This design was run with modified .lib files in place of the original ASAP7 PDK's. Gate delays, capacitances and power were changed (see the excerpt below), so these are not the results of the original ASAP7. The PDK's .lef, .gds and wire RC files are unchanged.

## config.mk

```make
export PLATFORM = asap7
export DESIGN_NAME = regdump_streamer
export DESIGN_NICKNAME = d
export VERILOG_FILES = /design/src/rtl/regdump_streamer.sv
export SDC_FILE = /design/constraint.sdc
export NUM_CORES = 1
export LEC_CHECK = 0
export BC_NLDM_LIB_FILES = /design/modified/asap7sc7p5t_AO_RVT_FF_nldm_211120.lib /design/modified/asap7sc7p5t_INVBUF_RVT_FF_nldm_220122.lib /design/modified/asap7sc7p5t_OA_RVT_FF_nldm_211120.lib /design/modified/asap7sc7p5t_SIMPLE_RVT_FF_nldm_211120.lib /design/modified/asap7sc7p5t_SEQ_RVT_FF_nldm_220123.lib
export BUFFER_PORTS_ARGS = -buffer_cell BUFx4_ASAP7_75t_R
export CORE_UTILIZATION = 57
export CORNER = BC
export DETAILED_ROUTE_END_ITERATION = 8
export PLACE_DENSITY = 0.83
export SYNTH_ARGS = -nofsm -noshare
export SYNTH_HDL_FRONTEND = slang
export SYNTH_SLANG_ARGS = --single-unit
```

## constraint.sdc

```tcl
# times in ps, capacitances in fF
create_clock -name XCLK -period 270 [get_ports XCLK]
set_input_delay 67.5 -clock XCLK [delete_from_list [all_inputs] [get_ports XCLK]]
set_output_delay 67.5 -clock XCLK [all_outputs]
set_load 5 [all_outputs]
```

## src/rtl/regdump_streamer.sv

```systemverilog
// Register-file snapshot unit: captures REGS_FLAT on a trigger and streams it
// out as a framed, checksummed byte stream (A5, count, data, sum) over valid/ready.
module regdump_streamer #(
    parameter int unsigned NREGS  = 32,
    parameter int unsigned RLEN   = 32,
    parameter int unsigned PERIOD = 0
) (
    input  logic                    XCLK,
    input  logic                    XRES,
    input  logic [NREGS*RLEN-1:0]   REGS_FLAT,
    input  logic                    TRIG,
    output logic [7:0]              DOUT,
    output logic                    DVALID,
    input  logic                    DREADY,
    output logic                    BUSY,
    output logic [7:0]              DROP
);

    localparam int unsigned FLATW    = NREGS * RLEN;
    localparam int unsigned NBYTES   = FLATW / 8;
    localparam int unsigned IW       = (NBYTES > 1) ? $clog2(NBYTES) : 1;
    localparam int unsigned PW       = (PERIOD > 1) ? $clog2(PERIOD) : 1;
    localparam logic [IW-1:0] LAST_IDX = IW'(NBYTES - 1);
    localparam logic [7:0]  HDR_BYTE = 8'hA5;
    localparam logic [7:0]  CNT_BYTE = 8'(NREGS - 1);

    typedef enum logic [2:0] {
        ST_IDLE,
        ST_HDR,
        ST_CNT,
        ST_DATA,
        ST_SUM
    } state_t;

    state_t          state;
    state_t          state_n;
    logic [FLATW-1:0] snap;
    logic [IW-1:0]   idx;
    logic [IW-1:0]   idx_n;
    logic [7:0]      sum;
    logic [7:0]      sum_n;
    logic [7:0]      dout_n;
    logic            auto_pulse;
    logic            trig_eff;
    logic            xfer;
    logic            capture;
    logic            drop_evt;

    // Free-running auto-trigger counter, present only when PERIOD is non-zero
    if (PERIOD != 0) begin : g_auto
        logic [PW-1:0] pcnt;

        // Pulse on the last count of each period
        always_comb auto_pulse = (pcnt == PW'(PERIOD - 1));

        // Period counter wraps after PERIOD cycles, runs in every state
        always_ff @(posedge XCLK or posedge XRES) begin
            if (XRES) begin
                pcnt <= '0;
            end else if (auto_pulse) begin
                pcnt <= '0;
            end else begin
                pcnt <= pcnt + 1'b1;
            end
        end
    end else begin : g_noauto
        // Auto-trigger disabled
        always_comb auto_pulse = 1'b0;
    end

    // Combine trigger sources; a simultaneous TRIG and auto pulse is one event
    always_comb begin
        trig_eff = TRIG | auto_pulse;
        xfer     = DVALID & DREADY;
        drop_evt = trig_eff & (state != ST_IDLE);
    end

    // Next-state, byte index, checksum and next output byte
    always_comb begin
        state_n = state;
        idx_n   = idx;
        sum_n   = sum;
        capture = 1'b0;
        dout_n  = 8'h00;

        unique case (state)
            ST_IDLE: begin
                if (trig_eff) begin
                    capture = 1'b1;
                    state_n = ST_HDR;
                    idx_n   = '0;
                    sum_n   = 8'h00;
                end
            end
            ST_HDR: begin
                if (xfer) state_n = ST_CNT;
            end
            ST_CNT: begin
                if (xfer) begin
                    state_n = ST_DATA;
                    idx_n   = '0;
                    sum_n   = sum + CNT_BYTE;
                end
            end
            ST_DATA: begin
                if (xfer) begin
                    sum_n = sum + DOUT;
                    if (idx == LAST_IDX) begin
                        state_n = ST_SUM;
                    end else begin
                        idx_n = idx + 1'b1;
                    end
                end
            end
            ST_SUM: begin
                if (xfer) state_n = ST_IDLE;
            end
            default: state_n = ST_IDLE;
        endcase

        unique case (state_n)
            ST_HDR:  dout_n = HDR_BYTE;
            ST_CNT:  dout_n = CNT_BYTE;
            ST_DATA: dout_n = snap[{idx_n, 3'b000} +: 8];
            ST_SUM:  dout_n = sum_n;
            default: dout_n = 8'h00;
        endcase
    end

    // Control state and registered stream outputs
    always_ff @(posedge XCLK or posedge XRES) begin
        if (XRES) begin
            state  <= ST_IDLE;
            idx    <= '0;
            sum    <= 8'h00;
            DOUT   <= 8'h00;
            DVALID <= 1'b0;
            BUSY   <= 1'b0;
            DROP   <= 8'h00;
        end else begin
            state  <= state_n;
            idx    <= idx_n;
            sum    <= sum_n;
            DOUT   <= dout_n;
            DVALID <= (state_n != ST_IDLE);
            BUSY   <= (state_n != ST_IDLE);
            if (drop_evt && (DROP != 8'hFF)) begin
                DROP <= DROP + 8'h01;
            end
        end
    end

    // Snapshot datapath; only read after a capture, so it carries no reset
    always_ff @(posedge XCLK) begin
        if (capture) begin
            snap <= REGS_FLAT;
        end
    end

endmodule
```

## asap7_excerpts/config.mk

```make
# Excerpt of asap7/config.mk
# A value set with ?= is a default, which the design's own settings replace.
export DONT_USE_CELLS          = *x1p*_ASAP7* *xp*_ASAP7*
export DONT_USE_CELLS          += SDF* ICG*
export PLACE_DENSITY ?= 0.60
export MIN_ROUTING_LAYER       ?= M2
export MIN_CLK_ROUTING_LAYER   ?= M4
export MAX_ROUTING_LAYER       ?= M7
```

## asap7_excerpts/tech.lef

```lef
# Excerpt of asap7/lef/asap7_tech_1x_201209.lef
LAYER M2
  TYPE ROUTING ;
  DIRECTION HORIZONTAL ;
  WIDTH 0.018 ;
  PITCH 0.045 0.036 ;
END M2
LAYER M3
  TYPE ROUTING ;
  DIRECTION VERTICAL ;
  PITCH 0.036 ;
  WIDTH 0.018 ;
END M3
LAYER M4
  TYPE ROUTING ;
  DIRECTION HORIZONTAL ;
  PITCH 0.048 ;
  WIDTH 0.024 ;
END M4
LAYER M5
  TYPE ROUTING ;
  DIRECTION VERTICAL ;
  PITCH 0.048 ;
  WIDTH 0.024 ;
END M5
LAYER M6
  TYPE ROUTING ;
  DIRECTION HORIZONTAL ;
  PITCH 0.064 ;
  WIDTH 0.032 ;
END M6
LAYER M7
  TYPE ROUTING ;
  DIRECTION VERTICAL ;
  PITCH 0.064 ;
  WIDTH 0.032 ;
  TYPE ROUTING ;
  DIRECTION VERTICAL ;
END M7
# Excerpt of asap7/lef/asap7sc7p5t_28_R_1x_220121a.lef
SITE asap7sc7p5t
  CLASS CORE ;
  SIZE 0.054 BY 0.270 ;
END asap7sc7p5t
```

## asap7_excerpts/setRC.tcl

```tcl
# Excerpt of asap7/setRC.tcl
# Resistance in kohm and capacitance in fF, per um of wire. Final timing uses extracted values instead.
set_layer_rc -layer M2 -resistance 4.62311E-02 -capacitance 1.84542E-01
set_layer_rc -layer M3 -resistance 3.63251E-02 -capacitance 1.53955E-01
set_layer_rc -layer M4 -resistance 2.03083E-02 -capacitance 1.89434E-01
set_layer_rc -layer M5 -resistance 1.93005E-02 -capacitance 1.71593E-01
set_layer_rc -layer M6 -resistance 1.18619E-02 -capacitance 1.76146E-01
set_layer_rc -layer M7 -resistance 1.25311E-02 -capacitance 1.47030E-01
set_wire_rc -signal -resistance 3.23151E-02 -capacitance 1.73323E-01
set_wire_rc -clock -resistance 5.13971E-02 -capacitance 1.44549E-01
```

## asap7_excerpts/modified/cells.lib

```liberty
/* modified .lib (not the original values) */
/* Excerpt of the modified library that the flow read. It holds, for a selection of cell families,
   the type with the most instances after synthesis of run 1. Some cells of the worst setup path
   after layout of run 1 are included. Delay tables are given for some arcs of that path, cut to the
   rows and columns near its slews and loads. Where several tables fit an arc's edges, the slowest
   sets its delay; tables that set no delay on this path are left out. Further tables are examples,
   with their first few index points only. Units and nominal conditions, the same in each file, are
   given once. Everything else is left out. */
/* /design/modified/asap7sc7p5t_AO_RVT_FF_nldm_211120.lib (modified) */
library (asap7sc7p5t_AO_RVT_FF_nldm_211120) {
  delay_model : table_lookup;
  capacitive_load_unit (1,ff);
  leakage_power_unit : "1pW";
  time_unit : "1ps";
  voltage_unit : "1V";
  input_threshold_pct_fall : 50;
  input_threshold_pct_rise : 50;
  nom_voltage : 0.77;
  output_threshold_pct_fall : 50;
  output_threshold_pct_rise : 50;
  slew_lower_threshold_pct_fall : 10;
  slew_lower_threshold_pct_rise : 10;
  slew_upper_threshold_pct_fall : 90;
  slew_upper_threshold_pct_rise : 90;
  lu_table_template (delay_template_7x7_x1) {
    variable_1 : input_net_transition;
    variable_2 : total_output_net_capacitance;
  }
  power_lut_template (power_template_7x7_x1) {
    variable_1 : input_transition_time;
    variable_2 : total_output_net_capacitance;
  }
  cell (AO21x1_ASAP7_75t_R) {
    area : 0.08748;
    leakage_power () {
      value : 61.5113;
    }
    pin (Y) {
      direction : output;
      function : "(A1 * A2) + (B)";
      internal_power () {
        related_pin : "B";
        when : "(!A1 * !A2)";
        rise_power (power_template_7x7_x1) {
          index_1 ("5, 10, 20");
          index_2 ("0.72, 1.44");
          values ( \
            "0.145739, 0.152595", \
            "0.138741, 0.144383", \
            "0.134644, 0.139758" \
          );
        }
      }
    }
    pin (A1) {
      direction : input;
      capacitance : 0.713009;
    }
    pin (A2) {
      direction : input;
      capacitance : 0.729299;
    }
    pin (B) {
      direction : input;
      capacitance : 0.729632;
    }
  }
  cell (AO22x1_ASAP7_75t_R) {
    area : 0.13122;
    pin (Y) {
      direction : output;
      function : "(A1 * A2) + (B1 * B2)";
      timing () {
        related_pin : "B1";
        timing_sense : positive_unate;
        timing_type : combinational;
        when : "(!A1 * A2 * B2)";
        cell_rise (delay_template_7x7_x1) {
          index_1 ("10, 20");
          index_2 ("1.44, 2.88");
          values ( \
            "11.9857, 14.8019", \
            "13.0987, 15.9264" \
          );
        }
      }
    }
    pin (A1) {
      direction : input;
      capacitance : 0.477389;
    }
    pin (A2) {
      direction : input;
      capacitance : 0.518757;
    }
    pin (B1) {
      direction : input;
      capacitance : 0.505409;
    }
    pin (B2) {
      direction : input;
      capacitance : 0.536048;
    }
  }
}
/* /design/modified/asap7sc7p5t_INVBUF_RVT_FF_nldm_220122.lib (modified) */
library (asap7sc7p5t_INVBUF_RVT_FF_nldm_211120) {
  lu_table_template (delay_template_7x7_x1) {
    variable_1 : input_net_transition;
    variable_2 : total_output_net_capacitance;
  }
  cell (BUFx2_ASAP7_75t_R) {
    area : 0.0729;
    leakage_power () {
      value : 60.885;
    }
    pin (Y) {
      direction : output;
      function : "A";
    }
    pin (A) {
      direction : input;
      capacitance : 0.663598;
    }
  }
  cell (BUFx3_ASAP7_75t_R) {
    area : 0.08748;
    pin (Y) {
      direction : output;
      function : "A";
      timing () {
        related_pin : "A";
        timing_sense : positive_unate;
        timing_type : combinational;
        cell_rise (delay_template_7x7_x1) {
          index_1 ("20, 40");
          index_2 ("2.88, 5.76, 11.52");
          values ( \
            "11.0219, 12.8485, 16.1649", \
            "13.311, 15.1581, 18.5326" \
          );
        }
      }
    }
    pin (A) {
      direction : input;
      capacitance : 0.79754;
    }
  }
  cell (INVx1_ASAP7_75t_R) {
    area : 0.04374;
    leakage_power () {
      value : 17.9389;
    }
    pin (Y) {
      direction : output;
      function : "!A";
    }
    pin (A) {
      direction : input;
      capacitance : 0.868319;
    }
  }
  cell (INVx4_ASAP7_75t_R) {
    area : 0.08748;
    pin (Y) {
      direction : output;
      function : "!A";
      timing () {
        related_pin : "A";
        timing_sense : negative_unate;
        timing_type : combinational;
        cell_fall (delay_template_7x7_x1) {
          index_1 ("20, 40, 80");
          index_2 ("5.76, 11.52, 23.04");
          values ( \
            "7.35884, 10.5671, 15.7083", \
            "9.41524, 13.6968, 20.1381", \
            "11.8806, 17.547, 26.2378" \
          );
        }
      }
    }
    pin (A) {
      direction : input;
      capacitance : 3.29349;
    }
  }
}
/* /design/modified/asap7sc7p5t_OA_RVT_FF_nldm_211120.lib (modified) */
library (asap7sc7p5t_OA_RVT_FF_nldm_211120) {
  lu_table_template (delay_template_7x7_x1) {
    variable_1 : input_net_transition;
    variable_2 : total_output_net_capacitance;
  }
  cell (OA22x2_ASAP7_75t_R) {
    area : 0.1458;
    leakage_power () {
      value : 64.2825;
    }
    pin (Y) {
      direction : output;
      function : "(A1 * B1) + (A1 * B2) + (A2 * B1) + (A2 * B2)";
    }
    pin (A1) {
      direction : input;
      capacitance : 0.580273;
    }
    pin (A2) {
      direction : input;
      capacitance : 0.617111;
    }
    pin (B1) {
      direction : input;
      capacitance : 0.535043;
    }
    pin (B2) {
      direction : input;
      capacitance : 0.587296;
    }
  }
  cell (OA31x2_ASAP7_75t_R) {
    area : 0.2187;
    pin (Y) {
      direction : output;
      function : "(A1 * B1) + (A2 * B1) + (A3 * B1)";
      timing () {
        related_pin : "A1";
        timing_sense : positive_unate;
        timing_type : combinational;
        cell_rise (delay_template_7x7_x1) {
          index_1 ("10, 20, 40");
          index_2 ("1.44, 2.88");
          values ( \
            "17.4529, 19.6375", \
            "19.7611, 21.9352", \
            "24.0702, 26.1927" \
          );
        }
      }
    }
    pin (A1) {
      direction : input;
      capacitance : 0.928016;
    }
    pin (A2) {
      direction : input;
      capacitance : 0.932108;
    }
    pin (A3) {
      direction : input;
      capacitance : 1.10076;
    }
    pin (B1) {
      direction : input;
      capacitance : 0.528356;
    }
  }
}
/* /design/modified/asap7sc7p5t_SIMPLE_RVT_FF_nldm_211120.lib (modified) */
library (asap7sc7p5t_SIMPLE_RVT_FF_nldm_250407) {
  lu_table_template (delay_template_7x7) {
    variable_1 : input_net_transition;
    variable_2 : total_output_net_capacitance;
  }
  power_lut_template (power_template_7x7) {
    variable_1 : input_transition_time;
    variable_2 : total_output_net_capacitance;
  }
  cell (AND3x1_ASAP7_75t_R) {
    area : 0.08748;
    cell_leakage_power : 33.5308;
    leakage_power () {
      value : 33.5308;
    }
    pin (Y) {
      direction : output;
      function : "(A * B * C)";
    }
    pin (A) {
      direction : input;
      capacitance : 0.960383;
    }
    pin (B) {
      direction : input;
      capacitance : 0.900297;
    }
    pin (C) {
      direction : input;
      capacitance : 0.948763;
    }
  }
  cell (AND5x1_ASAP7_75t_R) {
    area : 0.11664;
    pin (Y) {
      direction : output;
      function : "(A * B * C * D * E)";
      timing () {
        related_pin : "D";
        timing_sense : positive_unate;
        timing_type : combinational;
        cell_fall (delay_template_7x7) {
          index_1 ("5, 10");
          index_2 ("5.76, 11.52");
          values ( \
            "19.4739, 28.7453", \
            "20.6449, 29.9221" \
          );
        }
      }
    }
    pin (A) {
      direction : input;
      capacitance : 0.831698;
    }
    pin (B) {
      direction : input;
      capacitance : 0.765927;
    }
    pin (C) {
      direction : input;
      capacitance : 0.76385;
    }
    pin (D) {
      direction : input;
      capacitance : 0.763377;
    }
    pin (E) {
      direction : input;
      capacitance : 0.823795;
    }
  }
  cell (MAJx2_ASAP7_75t_R) {
    area : 0.13122;
    cell_leakage_power : 97.9634;
    leakage_power () {
      value : 97.9634;
    }
    pin (Y) {
      direction : output;
      function : "(A * B) + (A * C) + (B * C)";
      timing () {
        related_pin : "A";
        timing_sense : positive_unate;
        timing_type : combinational;
        cell_rise (delay_template_7x7) {
          index_1 ("5, 10, 20");
          index_2 ("1.44, 2.88, 5.76");
          values ( \
            "9.04273, 10.4418, 12.8351", \
            "9.82865, 11.2255, 13.613", \
            "11.3833, 12.776, 15.158" \
          );
        }
      }
    }
    pin (A) {
      direction : input;
      capacitance : 0.759102;
    }
    pin (B) {
      direction : input;
      capacitance : 1.4383;
    }
    pin (C) {
      direction : input;
      capacitance : 1.23862;
    }
  }
  cell (NAND2x1_ASAP7_75t_R) {
    area : 0.08748;
    cell_leakage_power : 66.4507;
    leakage_power () {
      value : 66.4507;
    }
    pin (Y) {
      direction : output;
      function : "(!A) + (!B)";
      timing () {
        related_pin : "A";
        timing_sense : negative_unate;
        timing_type : combinational;
        cell_rise (delay_template_7x7) {
          index_1 ("5, 10, 20, 40");
          index_2 ("2.88, 5.76");
          values ( \
            "8.46257, 13.203", \
            "9.50262, 14.2605", \
            "11.6337, 16.4002", \
            "15.4254, 20.7638" \
          );
        }
      }
    }
    pin (A) {
      direction : input;
      capacitance : 1.0574;
    }
    pin (B) {
      direction : input;
      capacitance : 1.05894;
    }
  }
  cell (NOR2x1_ASAP7_75t_R) {
    area : 0.08748;
    cell_leakage_power : 23.8539;
    leakage_power () {
      value : 23.8539;
    }
    pin (Y) {
      direction : output;
      function : "(!A * !B)";
      timing () {
        related_pin : "A";
        timing_sense : negative_unate;
        timing_type : combinational;
        cell_rise (delay_template_7x7) {
          index_1 ("5, 10");
          index_2 ("0.72, 1.44");
          values ( \
            "4.53052, 5.7919", \
            "5.3443, 6.64594" \
          );
        }
      }
      internal_power () {
        related_pin : "B";
        rise_power (power_template_7x7) {
          index_1 ("5, 10");
          index_2 ("0.72, 1.44, 2.88");
          values ( \
            "0.472049, 0.482958, 0.491732", \
            "0.45992, 0.468967, 0.48089" \
          );
        }
      }
    }
    pin (A) {
      direction : input;
      capacitance : 1.31822;
    }
    pin (B) {
      direction : input;
      capacitance : 1.33607;
    }
  }
  cell (OR3x1_ASAP7_75t_R) {
    area : 0.08748;
    pin (Y) {
      direction : output;
      function : "(A) + (B) + (C)";
      timing () {
        related_pin : "B";
        timing_sense : positive_unate;
        timing_type : combinational;
        cell_fall (delay_template_7x7) {
          index_1 ("5, 10");
          index_2 ("1.44, 2.88, 5.76");
          values ( \
            "11.9798, 14.3218, 18.384", \
            "12.5579, 14.8971, 18.9652" \
          );
        }
      }
    }
    pin (A) {
      direction : input;
      capacitance : 0.634084;
    }
    pin (B) {
      direction : input;
      capacitance : 0.594791;
    }
    pin (C) {
      direction : input;
      capacitance : 0.62688;
    }
  }
  cell (OR4x1_ASAP7_75t_R) {
    area : 0.10206;
    cell_leakage_power : 64.8756;
    leakage_power () {
      value : 64.8756;
    }
    pin (Y) {
      direction : output;
      function : "(A) + (B) + (C) + (D)";
    }
    pin (A) {
      direction : input;
      capacitance : 0.637222;
    }
    pin (B) {
      direction : input;
      capacitance : 0.595236;
    }
    pin (C) {
      direction : input;
      capacitance : 0.593964;
    }
    pin (D) {
      direction : input;
      capacitance : 0.61153;
    }
  }
  cell (TIEHIx1_ASAP7_75t_R) {
    area : 0.04374;
    cell_leakage_power : 0.614041;
    leakage_power () {
      value : 0.614041;
    }
    pin (H) {
      direction : output;
      function : "1";
    }
  }
  cell (XNOR2x2_ASAP7_75t_R) {
    area : 0.16038;
    cell_leakage_power : 146.647;
    leakage_power () {
      value : 146.647;
    }
    pin (Y) {
      direction : output;
      function : "(A * B) + (!A * !B)";
      timing () {
        related_pin : "A";
        timing_sense : non_unate;
        timing_type : combinational;
        cell_rise (delay_template_7x7) {
          index_1 ("5, 10, 20");
          index_2 ("1.44, 2.88, 5.76");
          values ( \
            "19.2838, 21.3925, 25.1784", \
            "20.3584, 22.4721, 26.2541", \
            "22.239, 24.35, 28.1418" \
          );
        }
      }
    }
    pin (A) {
      direction : input;
      capacitance : 1.32033;
    }
    pin (B) {
      direction : input;
      capacitance : 1.23749;
    }
  }
}
/* /design/modified/asap7sc7p5t_SEQ_RVT_FF_nldm_220123.lib (modified) */
library (asap7sc7p5t_SEQ_RVT_FF_nldm_220123) {
  lu_table_template (delay_template_7x7) {
    variable_1 : input_net_transition;
    variable_2 : total_output_net_capacitance;
  }
  power_lut_template (passive_power_template_7x1) {
    variable_1 : input_transition_time;
  }
  cell (DFFASRHQNx1_ASAP7_75t_R) {
    area : 0.37908;
    pin (QN) {
      direction : output;
      function : "IQN";
      timing () {
        related_pin : "CLK";
        timing_sense : non_unate;
        timing_type : rising_edge;
        cell_rise (delay_template_7x7) {
          index_1 ("5, 10");
          index_2 ("1.44, 2.88, 5.76");
          values ( \
            "27.9283, 31.9507, 38.6285", \
            "28.9807, 33.005, 39.6815" \
          );
        }
      }
    }
    pin (CLK) {
      direction : input;
      capacitance : 0.503152;
    }
    pin (D) {
      direction : input;
      capacitance : 0.623429;
    }
    pin (RESETN) {
      direction : input;
      capacitance : 0.802909;
    }
    pin (SETN) {
      direction : input;
      capacitance : 1.16446;
    }
    ff (IQN,IQNN) {
      clear : "!SETN";
      clocked_on : "CLK";
      next_state : "!D";
      preset : "!RESETN";
    }
  }
  cell (DFFHQNx1_ASAP7_75t_R) {
    area : 0.2916;
    leakage_power () {
      value : 97.9537;
    }
    pin (QN) {
      direction : output;
      function : "IQN";
    }
    pin (CLK) {
      direction : input;
      capacitance : 0.52201;
      internal_power () {
        when : "(!D * !QN)";
        fall_power (passive_power_template_7x1) {
          index_1 ("5, 10, 20");
          values ( \
            "0.642345, 0.63716, 0.632546" \
          );
        }
      }
    }
    pin (D) {
      direction : input;
      capacitance : 0.62135;
    }
    ff (IQN,IQNN) {
      clocked_on : "CLK";
      next_state : "!D";
    }
  }
}
```

(results with the modified .lib)
# The excerpt's cells in the synthesized netlist of run 1
# synth_cells_by_type
cell_type	n	total_area_um2
AO21x1	1312	114.774
NOR2x1	1034	90.454
DFFHQNx1	1024	298.598
AND3x1	548	47.939
BUFx2	488	35.575
INVx1	166	7.261
OR4x1	132	13.472
OA22x2	122	17.788
NAND2x1	57	4.986
OR3x1	40	3.499
DFFASRHQNx1	35	13.268
AND5x1	32	3.732
XNOR2x2	12	1.925
BUFx3	9	0.787
AO22x1	6	0.787
MAJx2	4	0.525
OA31x2	2	0.437
INVx4	1	0.087
TIEHIx1	1	0.044
types not in the excerpt (24)	453	53.625
total	5478	709.565

# Cell delays on the worst setup path of the routed design of run 1
# Extracted parasitics: loads include the wires, and delays are computed at the effective capacitance, not at the whole load.
# layout_path_start
kind	reg2reg
launch_clk_at_ps	51.8
# layout_arcs
cell_type	arc	edges	wire_delay_in_ps	input_transition_ps	load_cap_fF	arc_delay_ps
DFFASRHQNx1	CLK to QN	rise to rise	0.0	9.7	4.48	36.3
BUFx3	A to Y	rise to rise	0.7	26.7	4.29	12.6
INVx2	A to Y	rise to fall	0.1	7.9	8.44	9.4
NAND2x1	A to Y	fall to rise	1.2	18.3	4.52	13.9
OA31x2	A1 to Y	rise to rise	0.2	20.8	1.13	19.4
OA22x2	A2 to Y	rise to rise	0.2	6.9	9.93	22.1
INVx4	A to Y	rise to fall	1.7	28.0	8.90	9.7
BUFx6f	A to Y	fall to fall	0.8	14.4	43.56	10.5
OR4x1	A to Y	fall to fall	30.0	94.8	0.83	22.1
AND5x1	D to Y	fall to fall	0.1	6.5	1.68	13.2
OR3x1	B to Y	fall to fall	0.3	8.2	4.11	15.7
OAI21x1	B to Y	fall to rise	1.6	15.8	0.88	5.5
AO22x1	B1 to Y	rise to rise	0.1	16.2	2.59	14.7
OR3x1	C to Y	rise to rise	0.8	13.4	0.90	7.5
# layout_path_end
arrival_ps	302.3
required_time_ps	310.6
slack_ps	8.3

(results with the modified .lib)
==> summary.md, run 1 <==
In this run the tightest slew margin relative to its limit is 18.26%. The die outline area is 0.001390 mm2. The logs give 311 ps for the data required time at the worst endpoint and 18.33% for the overall fraction of global-route tracks in use. Number of global-route vias before repair: 49190. The tools report the worst-skew pair later-pin latency as 58 ps. Final hold analysis gives a worst-case slack of 19.46 ps. The hold violation count in the final report was 0; the average wire length per cell after detail routing was 3.314 um. In the post-route analysis, the smallest setup slack over all paths is 8.290 ps. In this run the vertical extent of the chip is 37.28 um.

Number of max-slew violations in the final report: 0. The core region is 0.001236 mm2. The pin count of the biggest net entering global routing was 298; the summed instance area of the synthesized netlist was 709.6 um2. The worst path needs 261.7 ps of the cycle, external delays included. The setup slack after placement was -6.015 ps. Timing would allow up to 3.821 GHz.

The run gives 43 as the unique cell type count in the Yosys netlist. The H-tree was split into 2 levels. For this run, the detailed router's first-pass iteration total came to 5. The flow ran to the end, and the final reports show no timing, DRC or antenna violations.

Total of endpoints with negative setup slack in the final report: 0. After technology mapping, the gate count stands at 5478. For this run, the leading register cell type out of synthesis is DFFHQNx1. The tools report the routed wire length as 22270 um. Synthesized area divided by synthesized cell count: 0.1295 um2. TritonCTS built the clock tree. In this run the worst path has a maximum fanout of 45. In the synthesized netlist, the cells that appear most often are AO21x1 (1312), NOR2x1 (1034), DFFHQNx1 (1024). The number of remaining DRC errors is 0, and the clock buffer count from CTS is 48. For the number of antenna-violating nets in the routed design, the log shows 0. The tools report the Yosys warning count as 1.

The area occupied by registers came out at 311.9 um2. Counting the fill cells in the layout gives 6285. CTS saw 1059 sinks. At the worst endpoint, the arrival time is 302 ps. The detailed router finished its first iteration with 2075 violations. For this design the ratio of total power to cell area is 43220 mW/mm2. After synthesis the netlist holds a flip-flop and latch count of 1059. The share of layout cells above drive strength 1 was 27.70%. The tools report the leakage power as 0.3559 uW. The per-cell via count in the routed design is 8.355, and the post-cts sizing count is 0. Setup repair after global routing left no endpoint under its margin. Across the routed clock network, the largest skew measured is 10.39 ps. The congestion estimate from routability-driven global placement came to 0.6393.

The tools report the maximum root-to-sink buffer count as 3. The peak ir drop on the vdd network is 0.01511 V, and the number of rows created at floorplan is 130. Ranked by total cell area, the synthesized netlist is headed by DFFHQNx1 (42%), AO21x1 (16%), NOR2x1 (13%), AND3x1 (6.8%), BUFx2 (5.0%). The clock-pin slew on the worst setup and hold paths was 26 ps; the via total after detailed routing was 56150. The tools report the first-pass GRT wire length as 30950 um. Share of flip-flops with an asynchronous set or reset after synthesis: 3.305%. In the finished design, the share of the clock period the worst path needs comes to 96.93%. The root buffer cell chosen for the clock tree is BUFx8.

The initial cell density of the core came out at 57.42%. At the pin with the least slew margin, the transition time is 261.6 ps. The wire-length estimate of the detail-placed layout is 17400 um. Of all cell types, the one taking the most synthesized area is DFFHQNx1. For this run, the post-layout net count is 7389. The logs give 0 for the number of inserted diodes and 1046 for the I/O pin count. The share of the Yosys chip area taken by registers is 43.95%.

The floorplan step set the die width to 37.28 um. The top-area cell type share of the netlist area is 42.08%, and the signed area change from the synthesized netlist to the final layout is 18.69%. The class of the tightest hold or removal check is input port to flop. The worst setup path is launched from a flop. Input and output buffers added on the ports amount to 1045.

The most frequent cell after synthesis is AO21x1. The overall overflow remaining after global route was 0. Category of the critical setup timing path: flop to flop. The logs give 353.3 um2 for the area taken by multi-input logic gates and 0 for the reported max-cap violation count.

The category of the worst setup path capture point was a flop.
## registers in the layout, indices dropped and copies added, names as in the netlist
signal	count
snap	1024
BUSY	1
idx	7
state	3
sum	8
DOUT	8
DROP	8
## final timing paths
| check | slack (ps) | cells past startpoint | endpoint | startpoint |
|---|---|---|---|---|
| min in group asynchronous | 29 | 3 | DROP[3] | XRES |
| max in group asynchronous | 207 | 3 | idx[0] | XRES |
| setup reg to reg | 8 | 13 | DOUT[2] | state[1] |
| hold reg to reg | 33 | 2 | snap[272] | snap[272] |
| setup / recovery | 8 | 13 | DOUT[2] | state[1] |
| hold / removal | 19 | 2 | snap[87] | REGS_FLAT[87] |
## per-stage QoR
stage	std cells	power (uW)	utilization [%]	setup TNS, ps	instance area, um2
after detailed placement	6626	31300	66.28	-23.24	819.1
after global placement	6626	31170	66.28	-41.13	819.1
after CTS	6712	36010	67.96	0	839.8
final	6720	36400	68.15	0	842.2
after global routing	6720	37090	68.15	0	842.2
after floorplan	5512	28330	-	0	711.1
## critical path, cell delays in order, from the launching register on
cell         delay, ps
DFFASRHQNx1         36
BUFx3               13
INVx2                9
NAND2x1             14
OA31x2              19
OA22x2              22
INVx4               10
BUFx6f              10
OR4x1               22
AND5x1              13
OR3x1               16
OAI21x1              6
AO22x1              15
OR3x1                8
## kinds of logic (layout without fill, tap and decap cells)
logic type | after synthesis | count (layout) | synth area share (%)
other | 1 | 35 | 0.006164
XOR/XNOR | 14 | 14 | 0.3164
buffers and inverters | 671 | 1553 | 6.255
AND/OR/NAND/NOR | 1982 | 1982 | 24.91
AO/OA/AOI/OAI | 1744 | 1744 | 24.40
adder cells (fa/ha/maj) | 7 | 7 | 0.1603
flip-flops | 1059 | 1059 | 43.95
## layer usage
metal | routed length, um | vias to the layer above | global-route usage (%)
M7 | 0 | - | 0
M6 | 11 | 0 | 0
M5 | 1376 | 15 | 6.642
M4 | 3858 | 849 | 8.194
M3 | 10200 | 5299 | 35.55
M2 | 6824 | 29330 | 39.94
M1 | - | 20660 | -
## area by class of cell
type / count / area share [%]
Multi-Input combinational cell: 3747 / 41.95
Sequential cell: 1059 / 37.03
Timing Repair Buffer: 1296 / 16.34
Clock buffer: 74 / 2.348
Tap cell: 326 / 1.129
Inverter: 171 / 0.9089
Tie cell: 35 / 0.1818
Clock inverter: 12 / 0.1125
## timing repair
item                                    in CTS  in global routing
setup buffers                                0                  3
hold endpoints to repair                     0                  0
endpoints found under the setup margin       0                 42
hold buffers                                 0                  0
## report_power, final
part | total (uW) | leakage, uW | internal [uW] | switching (uW)
logic | 18600 | 0.236 | 10300 | 8340
clock network | 4760 | 0.0140 | 2620 | 2140
registers | 13000 | 0.106 | 10100 | 2880
total | 36400 | 0.356 | 23000 | 13400
## layout by cell type (no fill, tap or decap), drive strengths merged, types with 11 or more instances in the layout
cell	n
BUF	1370
AO21	1313
NOR2	1034
DFFHQN	1024
AND3	548
INV	183
AOI21	137
OR4	132
OA22	122
AND2	116
OA33	60
NAND2	60
OR3	40
DFFASRHQN	35
TIEHI	35
AND5	32
OA211	22
OAI21	21
XNOR2	12
AO31	11
Power figures use the tool's default switching activity.
==> run 2: changes to the inputs <==
--- a/config.mk
+++ b/config.mk
@@ -7,10 +7,12 @@
 export LEC_CHECK = 0
 export BC_NLDM_LIB_FILES = /design/modified/asap7sc7p5t_AO_RVT_FF_nldm_211120.lib /design/modified/asap7sc7p5t_INVBUF_RVT_FF_nldm_220122.lib /design/modified/asap7sc7p5t_OA_RVT_FF_nldm_211120.lib /design/modified/asap7sc7p5t_SIMPLE_RVT_FF_nldm_211120.lib /design/modified/asap7sc7p5t_SEQ_RVT_FF_nldm_220123.lib
 export BUFFER_PORTS_ARGS = -buffer_cell BUFx4_ASAP7_75t_R
-export CORE_UTILIZATION = 57
+export CORE_UTILIZATION = 58
 export CORNER = BC
+export CTS_BUF_LIST = BUFx8_ASAP7_75t_R
 export DETAILED_ROUTE_END_ITERATION = 8
-export PLACE_DENSITY = 0.83
+export PLACE_DENSITY = 0.84
+export REMOVE_ABC_BUFFERS = 1
 export SYNTH_ARGS = -nofsm -noshare
 export SYNTH_HDL_FRONTEND = slang
 export SYNTH_SLANG_ARGS = --single-unit
==> constraint.sdc (replaced) <==
# times in ps, capacitances in fF
create_clock -name XCLK -period 280 [get_ports XCLK]
set_input_delay 70 -clock XCLK [delete_from_list [all_inputs] [get_ports XCLK]]
set_output_delay 70 -clock XCLK [all_outputs]
set_load 5 [all_outputs]
(results with the modified .lib)
==> run 2 against run 1 <==
Compared with the run above:
- the run now ends with slew limit, setup timing unresolved
- fmax is 18% lower
- power down 4.1%
- routed wire length shrank 6.6%
- worst hold slack better by 9.8 ps
- utilization rose by 1.2 points
- final area up 0.16%
- combinational power is 6% lower
- sequential power fell by 3%
- die area fell by 1.6%
- count of clock-buffer cells in the layout increased by 60
- non-clock buffer count shrank 20
- clock power up 2%
- critical path type unchanged
- highest routed layer is now M7
==> summary.md, run 2 (synthesis results as in run 1) <==
The flow ran to the end, but the final reports show violations. The final reports fail on slew limit, setup timing. For the pin with the worst max-slew slack, the measured transition is 349.1 ps. The number of inserted diodes was 0; the peak ir drop on the vdd network was 0.01102 V. TritonCTS built the clock tree.

The signal on the critical path passes through BUFx3 > AND4x2 > BUFx3 > BUFx24 > BUFx24 > BUFx24 > BUFx24 > NOR2x1 > AO21x1. The H-tree was split into 3 levels. For the number of global-route vias before repair, the log shows 49630. Grouping stages by cell kind, the critical path spends the most delay in buffers and inverters. In the final layout, the share of cells above drive strength 1 is 28.06%. In this run the power density over the cells is 41390 mW/mm2. The clock-pin slew on the worst setup and hold paths is 8 ps.

The biggest fanout along the worst timing path was 82; the worst-case clock skew was 7.133 ps. The category of the worst setup path capture point is a flop. For this run, the total global-route usage over all layers was measured as 17.43%. The total of endpoints with negative setup slack in the final report is 121, and the number of buffers and inverters on the critical path is 6. The number of remaining DRC errors is 0, and the pin count of the biggest net entering global routing is 219. In this run the static leakage power is 0.3529 uW. Data on the critical path is required at its endpoint by 324 ps.

The run gives 34920 uW as the total power consumption of the routed design. The smallest clock period supported by the final layout is computed as 319.7 ps. The width of the die came out at 36.98 um.

For the die outline area, the log shows 0.001367 mm2. The tools report the final worst-path setup slack as -39.65 ps. The top cell types in the final layout, fill and taps aside, are AO21x1 (1312), BUFx4 (1045), NOR2x1 (1034), DFFHQNx1 (1024), AND3x1 (548). The average wire length per cell after detail routing is 3.062 um, and the filler cell count in the final layout is 6079. Leaving out fill and tap cells, the most frequent cell in the layout is AO21x1. Routability-driven placement finished with a final weighted congestion of 0.6354.

In the global route stage, M3 resource usage came out at 32.92%. At the end of the flow the core is filled with cells to 69.32%. After detailed routing, the number of vias per cell comes to 8.189. Buffers inserted to repair hold after CTS numbered 0. For this block, the initial DRC count from the detailed router was 1984. In this run, CTS created clock tree buffers numbering 108.

The signed area change from the synthesized netlist to the final layout was 18.88%. The worst-skew pair later-pin latency was 52 ps. Counting flops per register, the top entry is snap. Pin placement for this block handled 1046 I/O pins. STA puts the critical path data arrival time at 364 ps. The tools report the maximum root-to-sink buffer count as 3.

The worst hold slack came out at 29.26 ps. The number of max-slew violations in the final report was 86; the initial cell density of the core was 58.31%. Including well taps, the total number of placed cells is 6604. CTS saw 1059 sinks. The category of the critical setup timing path is flop to flop.

Based on the critical path, the design can be clocked at up to 3.128 GHz. The run gives 55620 as the via total after detailed routing. Root buffer cell: BUFx8. Overall overflow remaining after global route: 0. The post-route clock period utilization came out at 114.2%. In the global route stage, M4 resource usage came out at 8.850%. The number of rows created at floorplan came out at 129. In the global route stage, M2 resource usage came out at 39.32%. Once detail routing completed, the nets flagged for antenna violations numbered 0. For the hold violation count in the final report, the log shows 0. The peak-usage layer in the global routing report is M2. The library cell appearing most often on the critical path is BUFx24.

Across the run, the number of max-cap violations was 0. The number of flip-flops in the largest register came out at 1024. The largest incremental delay on the critical path works out to 26 ps.

The routed wire length was 20800 um; the count of port buffers added during placement was 1045. Die boundary height: 36.98 um. In the final design database the tool counted 7429 nets. Detailed placement ended at an HPWL of 15810 um. The worst relative slew slack was -9.097%; the first-pass GRT wire length was 29300 um.

The count of buffers added by post-CTS timing repair for setup was 0. The class of the tightest hold or removal check was input port to flop. For the post-cts sizing count, the log shows 0. After floorplanning, the core was sized to cover 0.001217 mm2. The worst setup path is launched from a flop.

The slowest cell on the critical path is DFFASRHQNx1. The logs give 5 for the length of the first detailed-routing pass in iterations and 6792 for the number of non-filler instances in the completed layout.
==> run 2: per-stage QoR <==
| stage | TNS [ps] | worst slack (ps) | instance area [um2] |
|---|---|---|---|
| after global routing | -195.4 | -9.323 | 843.6 |
| after floorplan | -4104040 | -6930 | 674.3 |
| after detailed placement | 0 | 0.3790 | 816.2 |
| after global placement | -1527 | -21.87 | 815.3 |
| final | -3014 | -39.65 | 843.6 |
| after CTS | 0 | 9.884 | 842.1 |
==> run 2: cell type report <==
cell class	instances	area, um2	share of cell area, %
multi-input combinational	3747	353.3	41.88
sequential	1059	311.9	36.97
timing repair buffer	1276	133.9	15.87
clock buffer	134	23.44	2.779
tap	323	9.419	1.117
inverter	171	7.655	0.9074
clock inverter	47	2.479	0.2938
tie	35	1.531	0.1815
==> run 2: power by group <==
group          internal, uW  switching, uW
registers              9820           2760
clock network          2770           2090
logic                  9780           7690
==> run 2: final timing paths <==
path	to	depth (start not counted)	slack [ps]	start
setup / recovery	snap[696]	9	-40	state[1]
hold / removal	snap[313]	2	29	REGS_FLAT[313]
setup reg to reg	snap[696]	9	-40	state[1]
hold reg to reg	snap[454]	2	33	snap[454]
max in group asynchronous	DOUT[3]	3	184	XRES
min in group asynchronous	DOUT[6]	2	43	XRES
==> run 2: layer usage <==
| metal | up-vias | routed length (um) |
|---|---|---|
| M1 | 20770 | - |
| M4 | 831 | 3819 |
| M3 | 5091 | 9317 |
| M5 | 18 | 971 |
| M2 | 28910 | 6665 |
| M6 | 2 | 16 |
| M7 | - | 6 |
